===== config.mk =====
export PLATFORM = ihp-sg13g2
export DESIGN_NAME = ai_sa_aw_arbiter_flat
export DESIGN_NICKNAME = d
export VERILOG_FILES = /design/src/rtl/ai_sa_aw_arbiter_if.sv /design/src/rtl/ai_sa_aw_arbiter.sv /design/src/flat_wrapper.sv
export SDC_FILE = /design/constraint.sdc
export NUM_CORES = 1
export LEC_CHECK = 0
export BUFFER_PORTS_ARGS = -buffer_cell sg13g2_buf_2
export CAP_MARGIN = 20
export CORE_MARGIN = 17
export CORE_UTILIZATION = 50
export DETAILED_ROUTE_END_ITERATION = 10
export PLACE_DENSITY = 0.82
export SYNTH_ARGS = -nofsm -noshare
export SYNTH_HDL_FRONTEND = slang
export SYNTH_SLANG_ARGS = --single-unit

===== constraint.sdc =====
create_clock -name ACLK_i -period 4.74 [get_ports ACLK_i]
set_input_delay 0.237 -clock ACLK_i [delete_from_list [all_inputs] [get_ports ACLK_i]]
set_output_delay 0.237 -clock ACLK_i [all_outputs]
set_load 0.03 [all_outputs]

===== src/rtl/ai_sa_aw_arbiter_if.sv =====
// AW request bundle between the dispatchers, the slave AW port and the W-order consumer.
// The master modport is the arbiter's view; the slave modport is the surrounding environment's view.
interface ai_sa_aw_arbiter_if #(
    parameter int unsigned MST_AMT           = 3,
    parameter int unsigned MST_ID_W          = $clog2(MST_AMT),
    parameter int unsigned ADDR_WIDTH        = 32,
    parameter int unsigned TRANS_MST_ID_W    = 5,
    parameter int unsigned TRANS_SLV_ID_W    = TRANS_MST_ID_W + MST_ID_W,
    parameter int unsigned TRANS_DATA_LEN_W  = 3,
    parameter int unsigned TRANS_DATA_SIZE_W = 3
);
    logic [TRANS_MST_ID_W*MST_AMT-1:0]    dsp_AWID_i;
    logic [ADDR_WIDTH*MST_AMT-1:0]        dsp_AWADDR_i;
    logic [TRANS_DATA_LEN_W*MST_AMT-1:0]  dsp_AWLEN_i;
    logic [TRANS_DATA_SIZE_W*MST_AMT-1:0] dsp_AWSIZE_i;
    logic [MST_AMT-1:0]                   dsp_AWVALID_i;
    logic [MST_AMT-1:0]                   dsp_AWREADY_o;

    logic [TRANS_SLV_ID_W-1:0]            s_AWID_o;
    logic [ADDR_WIDTH-1:0]                s_AWADDR_o;
    logic [TRANS_DATA_LEN_W-1:0]          s_AWLEN_o;
    logic [TRANS_DATA_SIZE_W-1:0]         s_AWSIZE_o;
    logic                                 s_AWVALID_o;
    logic                                 s_AWREADY_i;

    logic [MST_ID_W-1:0]                  wo_mst_id_o;
    logic                                 wo_valid_o;
    logic                                 wo_ready_i;

    modport master (
        input  dsp_AWID_i, dsp_AWADDR_i, dsp_AWLEN_i, dsp_AWSIZE_i, dsp_AWVALID_i,
        output dsp_AWREADY_o,
        output s_AWID_o, s_AWADDR_o, s_AWLEN_o, s_AWSIZE_o, s_AWVALID_o,
        input  s_AWREADY_i,
        output wo_mst_id_o, wo_valid_o,
        input  wo_ready_i
    );

    modport slave (
        output dsp_AWID_i, dsp_AWADDR_i, dsp_AWLEN_i, dsp_AWSIZE_i, dsp_AWVALID_i,
        input  dsp_AWREADY_o,
        input  s_AWID_o, s_AWADDR_o, s_AWLEN_o, s_AWSIZE_o, s_AWVALID_o,
        output s_AWREADY_i,
        input  wo_mst_id_o, wo_valid_o,
        output wo_ready_i
    );
endinterface


===== src/rtl/ai_sa_aw_arbiter.sv =====
// Write-address arbiter for one slave: weighted round-robin over MST_AMT dispatchers,
// registered AW toward the slave, and a W-order FIFO recording the grant sequence.
module ai_sa_aw_arbiter #(
    parameter int unsigned MST_AMT                  = 3,
    parameter logic [32*MST_AMT-1:0] MST_WEIGHT     = {32'd5, 32'd3, 32'd2},
    parameter int unsigned MST_ID_W                 = $clog2(MST_AMT),
    parameter int unsigned OUTSTANDING_AMT          = 8,
    parameter int unsigned ADDR_WIDTH               = 32,
    parameter int unsigned TRANS_MST_ID_W           = 5,
    parameter int unsigned TRANS_SLV_ID_W           = TRANS_MST_ID_W + MST_ID_W,
    parameter int unsigned TRANS_DATA_LEN_W         = 3,
    parameter int unsigned TRANS_DATA_SIZE_W        = 3
) (
    input  logic                ACLK_i,
    input  logic                ARESET_i,
    ai_sa_aw_arbiter_if.master  aw_if
);
    localparam int unsigned PTR_W = $clog2(OUTSTANDING_AMT);
    localparam int unsigned CNT_W = PTR_W + 1;

    // Weight words are stored master 0 first (MSB); a zero weight behaves as one.
    function automatic logic [31:0] weight_of(input logic [MST_ID_W-1:0] idx);
        int unsigned i;
        logic [31:0] w;
        i = 32'(idx);
        w = MST_WEIGHT[32*(MST_AMT-1-i) +: 32];
        return (w == 32'd0) ? 32'd1 : w;
    endfunction

    function automatic logic [MST_ID_W-1:0] next_idx(input logic [MST_ID_W-1:0] idx);
        return (32'(idx) == MST_AMT - 1) ? '0 : idx + MST_ID_W'(1);
    endfunction

    logic [MST_ID_W-1:0]          ptr_q, ptr_d;
    logic [31:0]                  credit_q, credit_d;
    logic [31:0]                  cred_tmp;

    logic                         s_valid_q;
    logic [TRANS_SLV_ID_W-1:0]    s_id_q;
    logic [ADDR_WIDTH-1:0]        s_addr_q;
    logic [TRANS_DATA_LEN_W-1:0]  s_len_q;
    logic [TRANS_DATA_SIZE_W-1:0] s_size_q;

    logic [MST_ID_W-1:0]          mem_q [OUTSTANDING_AMT];
    logic [PTR_W-1:0]             rd_ptr_q, wr_ptr_q;
    logic [CNT_W-1:0]             count_q, count_d;

    logic                         grant_vld;
    logic [MST_ID_W-1:0]          grant_idx;
    logic [MST_ID_W-1:0]          cand_idx;
    int unsigned                  cand;
    logic                         can_accept, accept, push, pop;
    logic [MST_AMT-1:0]           ready_vec;

    logic [TRANS_MST_ID_W-1:0]    sel_id;
    logic [ADDR_WIDTH-1:0]        sel_addr;
    logic [TRANS_DATA_LEN_W-1:0]  sel_len;
    logic [TRANS_DATA_SIZE_W-1:0] sel_size;

    // Search starts at ptr so the master holding credit keeps priority.
    always_comb begin
        grant_vld = 1'b0;
        grant_idx = '0;
        cand      = 0;
        cand_idx  = '0;
        for (int unsigned k = 0; k < MST_AMT; k++) begin
            cand     = (32'(ptr_q) + k) % MST_AMT;
            cand_idx = cand[MST_ID_W-1:0];
            if (!grant_vld && aw_if.dsp_AWVALID_i[cand_idx]) begin
                grant_vld = 1'b1;
                grant_idx = cand_idx;
            end
        end
    end

    always_comb begin
        sel_id   = aw_if.dsp_AWID_i[TRANS_MST_ID_W*(MST_AMT-1-32'(grant_idx)) +: TRANS_MST_ID_W];
        sel_addr = aw_if.dsp_AWADDR_i[ADDR_WIDTH*(MST_AMT-1-32'(grant_idx)) +: ADDR_WIDTH];
        sel_len  = aw_if.dsp_AWLEN_i[TRANS_DATA_LEN_W*(MST_AMT-1-32'(grant_idx)) +: TRANS_DATA_LEN_W];
        sel_size = aw_if.dsp_AWSIZE_i[TRANS_DATA_SIZE_W*(MST_AMT-1-32'(grant_idx)) +: TRANS_DATA_SIZE_W];
    end

    // Full is judged on the current count, so a same-cycle pop never frees a slot early.
    always_comb begin
        can_accept = (!s_valid_q || aw_if.s_AWREADY_i) && (count_q != CNT_W'(OUTSTANDING_AMT));
        accept     = can_accept && grant_vld;
        ready_vec  = '0;
        if (accept) begin
            ready_vec[grant_idx] = 1'b1;
        end
        push = accept;
        pop  = (count_q != '0) && aw_if.wo_ready_i;
    end

    always_comb begin
        ptr_d    = ptr_q;
        credit_d = credit_q;
        cred_tmp = '0;
        if (accept) begin
            cred_tmp = (grant_idx == ptr_q) ? credit_q - 32'd1 : weight_of(grant_idx) - 32'd1;
            if (cred_tmp == 32'd0) begin
                ptr_d    = next_idx(grant_idx);
                credit_d = weight_of(next_idx(grant_idx));
            end else begin
                ptr_d    = grant_idx;
                credit_d = cred_tmp;
            end
        end
    end

    always_comb begin
        unique case ({push, pop})
            2'b10:   count_d = count_q + CNT_W'(1);
            2'b01:   count_d = count_q - CNT_W'(1);
            default: count_d = count_q;
        endcase
    end

    always_ff @(posedge ACLK_i) begin
        if (ARESET_i) begin
            ptr_q     <= '0;
            credit_q  <= weight_of(MST_ID_W'(0));
            s_valid_q <= 1'b0;
            s_id_q    <= '0;
            s_addr_q  <= '0;
            s_len_q   <= '0;
            s_size_q  <= '0;
            rd_ptr_q  <= '0;
            wr_ptr_q  <= '0;
            count_q   <= '0;
            for (int unsigned i = 0; i < OUTSTANDING_AMT; i++) begin
                mem_q[i] <= '0;
            end
        end else begin
            ptr_q    <= ptr_d;
            credit_q <= credit_d;
            count_q  <= count_d;
            if (accept) begin
                s_valid_q <= 1'b1;
                s_id_q    <= {grant_idx, sel_id};
                s_addr_q  <= sel_addr;
                s_len_q   <= sel_len;
                s_size_q  <= sel_size;
            end else if (aw_if.s_AWREADY_i) begin
                s_valid_q <= 1'b0;
            end
            if (push) begin
                mem_q[wr_ptr_q] <= grant_idx;
                wr_ptr_q        <= wr_ptr_q + PTR_W'(1);
            end
            if (pop) begin
                rd_ptr_q <= rd_ptr_q + PTR_W'(1);
            end
        end
    end

    assign aw_if.dsp_AWREADY_o = ready_vec;
    assign aw_if.s_AWID_o      = s_id_q;
    assign aw_if.s_AWADDR_o    = s_addr_q;
    assign aw_if.s_AWLEN_o     = s_len_q;
    assign aw_if.s_AWSIZE_o    = s_size_q;
    assign aw_if.s_AWVALID_o   = s_valid_q;
    assign aw_if.wo_mst_id_o   = mem_q[rd_ptr_q];
    assign aw_if.wo_valid_o    = (count_q != '0);

endmodule


===== src/flat_wrapper.sv =====
// flat-port wrapper written by rule: the top's interface ports become plain ports
module ai_sa_aw_arbiter_flat 
#(
    parameter int unsigned MST_AMT                  = 3,
    parameter logic [32*MST_AMT-1:0] MST_WEIGHT     = {32'd5, 32'd3, 32'd2},
    parameter int unsigned MST_ID_W                 = $clog2(MST_AMT),
    parameter int unsigned OUTSTANDING_AMT          = 8,
    parameter int unsigned ADDR_WIDTH               = 32,
    parameter int unsigned TRANS_MST_ID_W           = 5,
    parameter int unsigned TRANS_SLV_ID_W           = TRANS_MST_ID_W + MST_ID_W,
    parameter int unsigned TRANS_DATA_LEN_W         = 3,
    parameter int unsigned TRANS_DATA_SIZE_W        = 3
)
  (ACLK_i, ARESET_i, aw_if_dsp_AWID_i, aw_if_dsp_AWADDR_i, aw_if_dsp_AWLEN_i, aw_if_dsp_AWSIZE_i, aw_if_dsp_AWVALID_i, aw_if_dsp_AWREADY_o, aw_if_s_AWID_o, aw_if_s_AWADDR_o, aw_if_s_AWLEN_o, aw_if_s_AWSIZE_o, aw_if_s_AWVALID_o, aw_if_s_AWREADY_i, aw_if_wo_mst_id_o, aw_if_wo_valid_o, aw_if_wo_ready_i);
  ai_sa_aw_arbiter_if #(.MST_AMT(MST_AMT), .MST_ID_W(MST_ID_W), .ADDR_WIDTH(ADDR_WIDTH), .TRANS_MST_ID_W(TRANS_MST_ID_W), .TRANS_SLV_ID_W(TRANS_SLV_ID_W), .TRANS_DATA_LEN_W(TRANS_DATA_LEN_W), .TRANS_DATA_SIZE_W(TRANS_DATA_SIZE_W)) aw_if_i ();
  input  logic ACLK_i;
  input  logic ARESET_i;
  input wire logic [$bits(aw_if_i.dsp_AWID_i)-1:0] aw_if_dsp_AWID_i;
  input wire logic [$bits(aw_if_i.dsp_AWADDR_i)-1:0] aw_if_dsp_AWADDR_i;
  input wire logic [$bits(aw_if_i.dsp_AWLEN_i)-1:0] aw_if_dsp_AWLEN_i;
  input wire logic [$bits(aw_if_i.dsp_AWSIZE_i)-1:0] aw_if_dsp_AWSIZE_i;
  input wire logic [$bits(aw_if_i.dsp_AWVALID_i)-1:0] aw_if_dsp_AWVALID_i;
  output wire logic [$bits(aw_if_i.dsp_AWREADY_o)-1:0] aw_if_dsp_AWREADY_o;
  output wire logic [$bits(aw_if_i.s_AWID_o)-1:0] aw_if_s_AWID_o;
  output wire logic [$bits(aw_if_i.s_AWADDR_o)-1:0] aw_if_s_AWADDR_o;
  output wire logic [$bits(aw_if_i.s_AWLEN_o)-1:0] aw_if_s_AWLEN_o;
  output wire logic [$bits(aw_if_i.s_AWSIZE_o)-1:0] aw_if_s_AWSIZE_o;
  output wire logic [$bits(aw_if_i.s_AWVALID_o)-1:0] aw_if_s_AWVALID_o;
  input wire logic [$bits(aw_if_i.s_AWREADY_i)-1:0] aw_if_s_AWREADY_i;
  output wire logic [$bits(aw_if_i.wo_mst_id_o)-1:0] aw_if_wo_mst_id_o;
  output wire logic [$bits(aw_if_i.wo_valid_o)-1:0] aw_if_wo_valid_o;
  input wire logic [$bits(aw_if_i.wo_ready_i)-1:0] aw_if_wo_ready_i;
  assign aw_if_i.dsp_AWID_i = aw_if_dsp_AWID_i;
  assign aw_if_i.dsp_AWADDR_i = aw_if_dsp_AWADDR_i;
  assign aw_if_i.dsp_AWLEN_i = aw_if_dsp_AWLEN_i;
  assign aw_if_i.dsp_AWSIZE_i = aw_if_dsp_AWSIZE_i;
  assign aw_if_i.dsp_AWVALID_i = aw_if_dsp_AWVALID_i;
  assign aw_if_dsp_AWREADY_o = aw_if_i.dsp_AWREADY_o;
  assign aw_if_s_AWID_o = aw_if_i.s_AWID_o;
  assign aw_if_s_AWADDR_o = aw_if_i.s_AWADDR_o;
  assign aw_if_s_AWLEN_o = aw_if_i.s_AWLEN_o;
  assign aw_if_s_AWSIZE_o = aw_if_i.s_AWSIZE_o;
  assign aw_if_s_AWVALID_o = aw_if_i.s_AWVALID_o;
  assign aw_if_i.s_AWREADY_i = aw_if_s_AWREADY_i;
  assign aw_if_wo_mst_id_o = aw_if_i.wo_mst_id_o;
  assign aw_if_wo_valid_o = aw_if_i.wo_valid_o;
  assign aw_if_i.wo_ready_i = aw_if_wo_ready_i;
  ai_sa_aw_arbiter #(.MST_AMT(MST_AMT), .MST_WEIGHT(MST_WEIGHT), .MST_ID_W(MST_ID_W), .OUTSTANDING_AMT(OUTSTANDING_AMT), .ADDR_WIDTH(ADDR_WIDTH), .TRANS_MST_ID_W(TRANS_MST_ID_W), .TRANS_SLV_ID_W(TRANS_SLV_ID_W), .TRANS_DATA_LEN_W(TRANS_DATA_LEN_W), .TRANS_DATA_SIZE_W(TRANS_DATA_SIZE_W)) u_core (.ACLK_i(ACLK_i), .ARESET_i(ARESET_i), .aw_if(aw_if_i));
endmodule

**After elaboration in Yosys (flattened, before gate mapping)**

Memories as Yosys holds them, arrays and structs flattened. A register that Yosys moved wholly into a read port is not among the register bits.
Cells that the tools add are included.

- Bits in registers: 90
- RAM bits: 16
- Bits of input ports: 136
- Output and inout port bits: 52
- Word-level logic and storage cells: 94
- Memories: 1

- $add $sub $neg: 11
- Multiply operators: 2
- Divide/modulo/power cells: 3
- Order comparisons: 5
- Equal/unequal tests: 5
- Shifts and indexed selects: 6
- Muxes and demuxes: 34
- Reduce and logical (&&, ||, !) cells: 17

Memories:

| name | words | bits a word | rd ports | clocked after memory_dff | wr ports | line | RTL |
|---|---|---|---|---|---|---|---|
| u_core.mem_q | 8 | 2 | 1 | 1 | 8 | ai_sa_aw_arbiter.sv:44 | `logic [MST_ID_W-1:0] mem_q [OUTSTANDING_AMT];` |

Operators by type and width:

| operator | number |
|---|---|
| 96-bit by 33-bit variable part select with 32-bit output (first input constant) | 2 |
| 32-bit 2-to-1 mux | 4 |
| 32-bit zero test | 3 |
| 96-bit by 33-bit variable part select with 32-bit output | 1 |
| 9-bit by 33-bit variable part select with 3-bit output | 2 |
| 32-bit by 2-bit modulo with 32-bit output (second input constant) | 2 |
| 32-bit by 1-bit subtractor with 32-bit output (second input constant) | 2 |
| 15-bit by 33-bit variable part select with 5-bit output | 1 |
| 2-bit by 2-bit modulo with 32-bit output (second input constant) | 1 |
| 2-bit by 32-bit multiplier with 32-bit output (first input constant) | 1 |
| 3-bit by 32-bit multiplier with 32-bit output (first input constant) | 1 |
| 1-bit 2-to-1 mux | 15 |
| 2-bit by 3-bit < comparator with 1-bit output (second input constant) | 4 |
| 2-bit 2-to-1 mux | 6 |
| 3-bit 2-to-1 mux | 4 |
| 4-bit one-hot mux with 2 select lines | 1 |
| 3-bit by 1-bit adder with 3-bit output (second input constant) | 2 |
| 1-bit binary-select mux with 2-bit select | 3 |
| 1-bit logical AND | 6 |
| 2-bit by 2-bit subtractor with 3-bit output (first input constant) | 2 |
| 4-bit by 1-bit adder with 4-bit output (second input constant) | 1 |
| 2-bit == test (second input constant) | 2 |
| 4-bit != test (second input constant) | 1 |
| 2-bit nonzero test | 2 |
| other kinds (12) | 14 |

**Logic depth before layout (Yosys ltp)**

Gate-level depths: netlist (run 1).

- Depth after elaboration: 18
- Depth in mapped cells: 12
- Depth with buffers taken out: 8

**Worst setup path before layout (run 1)**

Ideal clock, no wire load.

- Path kind: flip-flop to flip-flop
- Start point: register u_core.ptr_q[1]
- End point: register u_core.ptr_q[0]
- Library setup time: 0.138 ns
- Arrival: 1.476 ns
- Required time: 4.602 ns
- Path slack: 3.126 ns
- Stages on the path, launching flop included: 12
- Path buffers: 5
- Clock period less this slack: 1.614 ns
- Cell sequence: dfrbpq_1 -> buf_2 -> buf_4 -> nand2b_1 -> a21oi_1 -> o21ai_1 -> buf_2 -> buf_2 -> buf_2 -> nor2b_1 -> nor3_1 -> a221oi_1

- Word-level cells in the longest chain between the ends: 18
- Elaborated cells between the ends (all ways): 34
- Classes of those cells: add/sub (5); div (3); eq/ne (2); shift (1); mux (16); reduce/logical (7)

Ends and longest elaborated chain:

| item | line | RTL |
|---|---|---|
| start, declared | ai_sa_aw_arbiter.sv:34 | `logic [MST_ID_W-1:0] ptr_q, ptr_d;` |
| start signal, assigned | ai_sa_aw_arbiter.sv:135 | `ptr_q <= ptr_d;` |
| parallel branches: the longest is 18 deep, another holds 32-bit by 2-bit modulo with 32-bit output | n/a |  |

Parallel ways; which one is timed is not known. The select of a mux whose other input is x is not followed.
A chain may end at the register's enable or synchronous reset.

**Worst setup path in the final report (run 1)**

- Start point: register u_core.ptr_q[1]
- End point: register u_core.s_id_q[4] (netlist: u_core.aw_if.s_AWID_o[4])

- Word-level cells in the longest chain between the ends: 13
- Elaborated cells between the ends (all ways): 25
- Classes of those cells: add/sub (3); mul (1); div (3); shift (1); mux (12); reduce/logical (5)

Ends and longest elaborated chain:

| item | line | RTL |
|---|---|---|
| parallel branches: the longest is 13 deep, another holds 32-bit by 2-bit modulo with 32-bit output | n/a |  |
| end signal, assigned | ai_sa_aw_arbiter.sv:140 | `s_id_q <= {grant_idx, sel_id};` |
| end, declared | ai_sa_aw_arbiter.sv:39 | `logic [TRANS_SLV_ID_W-1:0] s_id_q;` |

Parallel ways; which one is timed is not known. The select of a mux whose other input is x is not followed.

==> results of run 1 <==
## cells by family (layout without fill, tap and decap cells)
family	Yosys count	count (layout)	synth area share
compound gates	176	176	0.136
xor+xnor	15	15	0.0171
buf+inv	99	292	0.0730
flops	109	109	0.420
mux	96	96	0.143
other cells	1	109	0.000570
simple gates	317	317	0.211
## placed cells by master, fill, tap and decap left out, drive strengths merged, types with 7 or more instances in the layout
| cell type | Yosys | final |
|---|---|---|
| and2 | 9 | 9 |
| a221oi | 8 | 8 |
| a21o | 7 | 7 |
| xnor2 | 9 | 9 |
| buf | 80 | 270 |
| dfrbpq | 109 | 109 |
| a22oi | 31 | 31 |
| mux2 | 92 | 92 |
| a21oi | 87 | 87 |
| nand2 | 121 | 121 |
| nand2b | 7 | 7 |
| nor4 | 11 | 11 |
| o21ai | 43 | 43 |
| nor2b | 18 | 18 |
| nor3 | 14 | 14 |
| nand3 | 19 | 19 |
| nor2 | 82 | 82 |
| or2 | 10 | 10 |
| inv | 19 | 22 |
| tiehi | 1 | 109 |
## how the worst min path moves through the flow
stage                                       end
finish               u_core.aw_if.s_AWSIZE_o[0]
global route         u_core.aw_if.s_AWSIZE_o[0]
CTS                  u_core.aw_if.s_AWSIZE_o[0]
detailed placement  u_core.aw_if.s_AWADDR_o[22]
global placement     u_core.aw_if.s_AWSIZE_o[1]
floorplan                    u_core.mem_q[4][0]
## registers in the layout, indices dropped and copies added (netlist names), named ones only
name,flops
u_core.mem_q,16
u_core.count_q,4
u_core.credit_q,32
u_core.aw_if.s_AWVALID_o,1
u_core.ptr_q,2
u_core.rd_ptr_q,3
u_core.aw_if.s_AWLEN_o,3
u_core.aw_if.s_AWADDR_o,32
u_core.aw_if.s_AWID_o,7
u_core.wr_ptr_q,3
u_core.aw_if.s_AWSIZE_o,3
## where the power goes
| group | total (W) | internal, W | switching, W |
|---|---|---|---|
| Combinational | 0.000480 | 0.000212 | 0.000268 |
| Clock | 0.000759 | 0.000507 | 0.000251 |
| Sequential | 0.00136 | 0.00133 | 0.0000350 |
| Total | 0.00260 | 0.00204 | 0.000554 |
## per-stage QoR
step,instances,power [W],setup WS [ns],hold slack (ns),cell area (um^2)
finish,1114,0.00260,2.27,0.102,15600
global route,1114,0.00270,2.07,0.0769,15600
CTS,1114,0.00261,2.25,0.0721,15600
detailed placement,1094,0.00185,2.28,0.290,14900
global placement,1094,0.00184,2.39,0.284,14900
floorplan,921,0.00172,3.13,0.277,13500
## metal layers
layer   vias up  global-route usage
Metal4        2             0.00130
Metal5        -                   0
Metal3      125               0.164
Metal1     3387                   -
Metal2     2772               0.223
## layout make-up
cell class,count,share of cell area
Clock inverter,3,0.00104
Multi-Input combinational cell,604,0.413
Clock buffer,17,0.0479
Inverter,19,0.00662
Sequential cell,109,0.342
Timing Repair Buffer,253,0.139
Tie cell,109,0.0506
==> impl_metrics.env, run 1 <==
export IMPL_via_count=6286
export IMPL_holdBufCountCts=0
export IMPL_synthTopCellsByArea="dfrbpq_1 42%, mux2_1 13%, nand2_1 6.9%"
export IMPL_period_minus_slack_ns=2.47
export IMPL_dr_first_iter_drc_count=418
export IMPL_routedWlPerCell_um=23.7
export IMPL_multi_input_area_um2=6450
export IMPL_critPathBufInv=4
export IMPL_grt_first_pass_wirelength_um=41800
export IMPL_maxCapViolations=0
export IMPL_wirelength_um=26400
export IMPL_syn_cell_area_um2=12700
export IMPL_leakage_nw=658
export IMPL_synth_flop_cell="dfrbpq_1"
export IMPL_htree_levels=4
export IMPL_r2r_start="u_core.ptr_q[1]"
export IMPL_reg2reg_depth=11
export IMPL_cts_tree="built"
export IMPL_portBuffers=187
export IMPL_regArea_um2=5340
export IMPL_cts_setup_buffers=0
export IMPL_tap_cells=0
export IMPL_root_buffer="buf_8"
export IMPL_worst_path_max_delay_cell="o21ai_1"
export IMPL_worstSetupPathType="reg2reg"
export IMPL_utilization=0.635
export IMPL_hold_path_class="in2reg"
export IMPL_cts_max_path_buffers=2
export IMPL_yosysMostFrequentCell="nand2_1"
export IMPL_grt_pass1_vias=6560
export IMPL_yosysUniqueCellTypes=40
export IMPL_finalClockSkew_ns=0.00679
export IMPL_end_kind="flip-flop"
export IMPL_crit_path_start_kind="flip-flop"
export IMPL_startpoint="u_core.ptr_q[1]"
export IMPL_drc_errors=0
export IMPL_finalSetupTns_ns=0
export IMPL_ys_seq_area_frac=0.420
export IMPL_rsz0062_at_grt="false"
export IMPL_syn2layout_area_growth_pct=22.8
export IMPL_via_per_inst=5.64
export IMPL_synth_top_cell_by_area="dfrbpq_1"
export IMPL_cts_buffers_inserted=17
export IMPL_diodes=0
export IMPL_overflow=0
export IMPL_gp_congestion=0.640
export IMPL_tightestPinTransition_ns=0.514
export IMPL_yosysWarnings=1
export IMPL_cpLargestDelayFamily="buffers and inverters"
export IMPL_first_pass_iters=5
export IMPL_die_area_um2=37500
export IMPL_synth_cells_most_frequent="121 x nand2_1, 109 x dfrbpq_1, 92 x mux2_1"
export IMPL_cts_clk_slew_worst_paths_ns=0.03
export IMPL_max_freq_ghz=0.405
export IMPL_wl_metal3_um=12400
export IMPL_status="complete, but fails checks"
export IMPL_antenna_found_initial=0
export IMPL_crit_top_cell="buf_1"
export IMPL_crit_end="u_core.aw_if.s_AWID_o[4]"
export IMPL_drive_gt1_frac=0.195
export IMPL_max_stage_delay_ns=0.42
export IMPL_r2r_end="u_core.aw_if.s_AWID_o[4]"
export IMPL_min_path_cells=2
export IMPL_post_cts_resized=0
export IMPL_peakVddDrop_mv=4.16
export IMPL_die_x_um=194
export IMPL_n_fill_cell=1238
export IMPL_dr_max_layer_used="Metal5"
export IMPL_core_area_um2=24600
export IMPL_dp_hpwl_um=21500
export IMPL_setup_violations=0
export IMPL_wl_metal2_um=13300
export IMPL_slew_headroom=0.795
export IMPL_gr_usage_all_layers=0.0955
export IMPL_cts_sinks=109
export IMPL_synth_top_cell_area_share=0.420
export IMPL_clock_latency_ns=0.30
export IMPL_grt_max_degree=17
export IMPL_p_per_area_nw_per_um2=166
export IMPL_r2r_slack_ns=2.27
export IMPL_worstHoldStart="ARESET_i"
export IMPL_synth_ff_latch_count=109
export IMPL_syn_area_per_cell_um2=15.7
export IMPL_rows=41
export IMPL_die_h_um=194
export IMPL_wl_metal4_um=732
export IMPL_worstPathRequired_ns=4.91
export IMPL_drv_fanout=1
export IMPL_crit_chain="nand2b_1, a21oi_1, o21ai_1, buf_1, buf_1, buf_1, buf_1, mux2_1, mux2_1, nand2_1, a21oi_1"
export IMPL_failed_checks="max-fanout violations"
export IMPL_cp_depth=11
export IMPL_syn_inst=813
export IMPL_antenna_left=0
export IMPL_crit_fanout=8
export IMPL_nNetsFinal=1249
export IMPL_initial_core_util=0.517
export IMPL_slew_violations=0
export IMPL_hold_viol=0
export IMPL_final_period_utilization=0.521
export IMPL_io_pins=188
export IMPL_cp_arrival_ns=2.64
Power figures use the tool's default switching activity.
==> inputs of run 2 (changes only) <==
- clock period: 4.74 -> 2.3 ns (I/O delays scaled with it)
==> run 2 against run 1 <==
Compared with the run above: die area unchanged; flip-flop and latch count did not move; setup slack worse by 2.1 ns; worst hold slack got worse by 0.048 ns; clock-buffer cell count unchanged; clock skew shrank 0.00095 ns; utilization up 0.37 points; cell area is 0.58% higher; the run still ends with max-fanout violations unresolved; sequential power is 110% higher; non-clock buffer count up 7; power up 110%; critical path type is now reg2out; register-to-register slack worse by 1.9 ns.
==> impl_metrics.env, run 2 (same netlist as run 1, synthesis figures left out) <==
export IMPL_dp_hpwl_um=22100
export IMPL_wirelength_um=27100
export IMPL_end_kind="output port"
export IMPL_maxCapViolations=0
export IMPL_finalClockSkew_ns=0.00584
export IMPL_wl_metal3_um=12700
export IMPL_startpoint="u_core.ptr_q[1]"
export IMPL_io_pins=188
export IMPL_syn2layout_area_growth_pct=23.5
export IMPL_grt_pass1_vias=6674
export IMPL_core_area_um2=24600
export IMPL_gr_usage_all_layers=0.0973
export IMPL_final_period_utilization=0.917
export IMPL_worstPathRequired_ns=2.18
export IMPL_nNetsFinal=1256
export IMPL_finalSetupTns_ns=0
export IMPL_status="complete, but fails checks"
export IMPL_dr_first_iter_drc_count=299
export IMPL_cts_max_path_buffers=2
export IMPL_hold_path_class="in2reg"
export IMPL_wl_metal4_um=804
export IMPL_setup_violations=0
export IMPL_slew_headroom=0.848
export IMPL_tightestPinTransition_ns=0.380
export IMPL_worstSetupPathType="reg2out"
export IMPL_root_buffer="buf_8"
export IMPL_via_count=6420
export IMPL_grt_first_pass_wirelength_um=42600
export IMPL_drive_gt1_frac=0.199
export IMPL_grt_max_degree=17
export IMPL_final_common_cell="buf_2"
export IMPL_slew_violations=0
export IMPL_leakage_nw=654
export IMPL_place_inst=1100
export IMPL_crit_path_start_kind="flip-flop"
export IMPL_cp_arrival_ns=1.99
export IMPL_antenna_found_initial=0
export IMPL_antenna_left=0
export IMPL_portBuffers=187
export IMPL_instances_no_fill=1121
export IMPL_die_h_um=194
export IMPL_routedWlPerCell_um=24.2
export IMPL_layout_setup_ws_ns=0.192
export IMPL_max_freq_ghz=0.474
export IMPL_initial_core_util=0.517
export IMPL_diodes=0
export IMPL_hold_viol=0
export IMPL_crit_fanout=8
export IMPL_cts_clk_slew_worst_paths_ns=0.03
export IMPL_cts_tree="built"
export IMPL_die_x_um=194
export IMPL_htree_levels=4
export IMPL_die_area_um2=37500
export IMPL_gp_congestion=0.642
export IMPL_overflow=0
export IMPL_tap_cells=0
export IMPL_worstHoldStart="aw_if_s_AWREADY_i"
export IMPL_r2r_start="u_core.ptr_q[1]"
export IMPL_failed_checks="max-fanout violations"
export IMPL_cts_buffers_inserted=17
export IMPL_clock_latency_ns=0.30
export IMPL_pre_cts_slack_ns=0.409
export IMPL_via_per_inst=5.73
export IMPL_peakVddDrop_mv=5.71
export IMPL_wl_metal2_um=13600
export IMPL_first_pass_iters=5
export IMPL_drc_errors=0
export IMPL_rows=41
export IMPL_final_cell_mix="191 x buf_2, 121 x nand2_1, 109 x dfrbpq_1, 109 x tiehi, 92 x mux2_1"
export IMPL_n_fill_cell=1261
export IMPL_rsz0062_at_grt="false"
export IMPL_cts_setup_buffers=0
export IMPL_period_minus_slack_ns=2.11
export IMPL_p_per_area_nw_per_um2=343
export IMPL_cts_sinks=109
export IMPL_drv_fanout=1
run 2: area by class of cell:
class,count,area [um^2],area share
multi-input cells,604,6450,0.411
flip-flops and latches,109,5340,0.340
inverters,19,103,0.00658
clock buffers,17,749,0.0477
repair buffers,260,2270,0.144
tie cells,109,791,0.0503
clock inverters,3,16.3,0.00104
run 2: critical path, cell delays in order (launching register included):
cell and delay, ns:
dfrbpq_1 0.26, buf_1 0.17, nand2b_1 0.11, a21oi_1 0.07
o21ai_1 0.27, buf_2 0.21, buf_1 0.22, nor2b_1 0.21
buf_2 0.16
run 2: path summary, 6_finish.rpt:
kind / to / slack, ns / cells after the start
worst min register to register: u_core.aw_if.s_AWADDR_o[8] / 0.30 / 2
worst max register to register: u_core.aw_if.s_AWLEN_o[1] / 0.40 / 10
worst min-delay path: u_core.aw_if.s_AWVALID_o / 0.05 / 4
worst max-delay path: aw_if_dsp_AWREADY_o[0] / 0.19 / 8
run 2: repair_timing:
item                                   CTS  global route
endpoints found under the hold margin    4             0
gates resized for setup                  0             0
hold buffers                             1             0
run 2: per-stage QoR:
stage           util  power, W  cell area [um^2]  hold slack (ns)
3_5_place_dp   0.607   0.00382             14900            0.289
3_3_place_gp   0.606   0.00380             14900            0.285
5_1_grt        0.638   0.00558             15700           0.0599
6_report       0.638   0.00539             15700           0.0537
2_1_floorplan      -   0.00354             13500            0.277
4_1_cts        0.638   0.00541             15700           0.0412
run 2: per-layer routing:
layer,global-route usage,vias to the layer above,share of wire
Metal1,-,3405,-
Metal2,0.230,2857,0.50
Metal3,0.165,156,0.47
Metal4,0,2,0.030
Metal5,0,-,0.00018
run 2: power breakdown:
| group | internal, W | switching (W) | total, W |
|---|---|---|---|
| Sequential | 0.00273 | 0.0000710 | 0.00280 |
| Combinational | 0.000446 | 0.000564 | 0.00101 |
| Clock | 0.00104 | 0.000532 | 0.00158 |
==> inputs of run 3 (changes only) <==
- CAP_MARGIN: 20 -> not set
- GPL_ROUTABILITY_DRIVEN: not set -> 0
- clock period: 2.3 -> 2 ns (I/O delays scaled with it)
==> run 3 against run 2 <==
Compared with the run above: the run still ends with max-fanout violations unresolved; clock-buffer cell count is the same; wire length rose by 1.3%; cell count up 0.89%; clock skew up 0.0078 ns; first-iteration DRC count is 45% higher; combinational power is 16% higher; utilization rose by 0.27 points; largest power group unchanged.
==> impl_metrics.env, run 3 (same netlist as run 1, synthesis figures left out) <==
export IMPL_antenna_found_initial=0
export IMPL_slew_violations=0
export IMPL_drive_gt1_frac=0.201
export IMPL_gr_usage_all_layers=0.0978
export IMPL_finalSetupTns_ns=0
export IMPL_r2r_start="u_core.ptr_q[1]"
export IMPL_crit_fanout=8
export IMPL_overflow=0
export IMPL_diodes=0
export IMPL_dr_first_iter_drc_count=434
export IMPL_crit_path_start_kind="flip-flop"
export IMPL_dp_hpwl_um=22300
export IMPL_regArea_um2=5340
export IMPL_leakage_nw=648
export IMPL_via_per_inst=5.74
export IMPL_io_pins=188
export IMPL_tap_cells=0
export IMPL_utilization=0.641
export IMPL_root_buffer="buf_8"
export IMPL_drv_fanout=1
export IMPL_p_per_area_nw_per_um2=393
export IMPL_slew_headroom=0.863
export IMPL_cts_clk_slew_worst_paths_ns=0.03
export IMPL_via_count=6487
export IMPL_worstSetupPathType="reg2reg"
export IMPL_routedWlPerCell_um=24.3
export IMPL_nNetsFinal=1266
export IMPL_portBuffers=187
export IMPL_clock_latency_ns=0.30
export IMPL_final_common_cell="buf_2"
export IMPL_max_freq_ghz=0.536
export IMPL_cp_arrival_ns=2.01
export IMPL_holdBufCountCts=0
export IMPL_die_h_um=194
export IMPL_rows=41
export IMPL_wirelength_um=27500
export IMPL_crit_end="u_core.ptr_q[0]"
export IMPL_period_minus_slack_ns=1.87
export IMPL_grt_max_degree=17
export IMPL_cts_buffers_inserted=17
export IMPL_status="complete, but fails checks"
export IMPL_drc_errors=0
export IMPL_htree_levels=4
export IMPL_cts_sinks=109
export IMPL_fin_area_um2=15800
export IMPL_startpoint="u_core.ptr_q[1]"
export IMPL_pre_cts_slack_ns=0.208
export IMPL_place_area_um2=15000
export IMPL_peakVddDrop_mv=13.2
export IMPL_tightestPinTransition_ns=0.343
export IMPL_worstPathRequired_ns=2.15
export IMPL_cts_tree="built"
export IMPL_multi_input_area_um2=6450
export IMPL_core_area_um2=24600
export IMPL_end_kind="flip-flop"
export IMPL_hold_viol=0
export IMPL_reg2reg_depth=9
export IMPL_r2r_end="u_core.ptr_q[0]"
export IMPL_syn2layout_area_growth_pct=24.0
export IMPL_failed_checks="max-fanout violations"
export IMPL_grt_first_pass_wirelength_um=42400
export IMPL_first_pass_iters=5
export IMPL_final_period_utilization=0.933
export IMPL_r2r_slack_ns=0.13
export IMPL_antenna_left=0
export IMPL_hold_path_class="in2reg"
export IMPL_setup_violations=0
export IMPL_finalClockSkew_ns=0.0137
export IMPL_layout_setup_ws_ns=0.134
export IMPL_die_area_um2=37500
export IMPL_final_cell_mix="194 x buf_2, 121 x nand2_1, 109 x dfrbpq_1, 109 x tiehi, 92 x mux2_1"
export IMPL_cts_max_path_buffers=2
export IMPL_maxCapViolations=0
export IMPL_n_fill_cell=1245
export IMPL_grt_pass1_vias=6635
export IMPL_initial_core_util=0.517
export IMPL_die_x_um=194
## run 3: changes by cell type in the layout (fill, tap and decap cells not counted), sizes merged
cell,previous run,this run
buf,276,287
dlygate4sd3,1,0
## run 3: area by class of cell
type / count / area share
Clock buffer: 17 / 0.0475
Clock inverter: 3 / 0.00103
Inverter: 19 / 0.00655
Multi-Input combinational cell: 604 / 0.409
Sequential cell: 109 / 0.338
Tie cell: 109 / 0.0501
Timing Repair Buffer: 270 / 0.148
## run 3: routing by layer
layer / wire length (um) / track usage / vias to the layer above
Metal5: 7 / 0 / -
Metal4: 903 / 0.000949 / 2
Metal2: 14100 / 0.236 / 2882
Metal3: 12500 / 0.162 / 179
Metal1: - / - / 3424
## run 3: per-stage QoR
stage	std cells	power, W	hold WS [ns]
2_1_floorplan	921	0.00407	0.263
3_3_place_gp	1109	0.00437	0.284
3_5_place_dp	1109	0.00440	0.290
4_1_cts	1129	0.00622	0.0354
5_1_grt	1131	0.00642	0.0283
6_report	1131	0.00621	0.0498
## run 3: power by group
part | total [W] | internal, W | switching [W]
Combinational | 0.00117 | 0.000519 | 0.000650
Clock | 0.00181 | 0.00120 | 0.000610
Sequential | 0.00322 | 0.00314 | 0.0000817
## run 3: worst min-delay path by stage
stage | startpoint | endpoint | cells past startpoint
final | aw_if_s_AWREADY_i | u_core.aw_if.s_AWVALID_o | 4
after global routing | aw_if_s_AWREADY_i | u_core.aw_if.s_AWVALID_o | 4
after CTS | aw_if_s_AWREADY_i | u_core.aw_if.s_AWVALID_o | 4
after detailed placement | u_core.aw_if.s_AWID_o[2] | u_core.aw_if.s_AWID_o[2] | 2
after global placement | u_core.aw_if.s_AWSIZE_o[2] | u_core.aw_if.s_AWSIZE_o[2] | 2
after floorplan | aw_if_s_AWREADY_i | u_core.aw_if.s_AWVALID_o | 3
## run 3: critical path, stage by stage, from the launching register on
cell      delay [ns]
dfrbpq_1        0.24
buf_1           0.18
nor2_1          0.08
a221oi_1        0.24
o21ai_1         0.15
xnor2_1         0.15
a221oi_1        0.13
and4_1          0.20
o21ai_1         0.14
a221oi_1        0.18
## run 3: what timing repair did
action,in CTS,in global routing
gates resized for setup,0,1
setup buffers,0,2
setup endpoints to repair,0,2
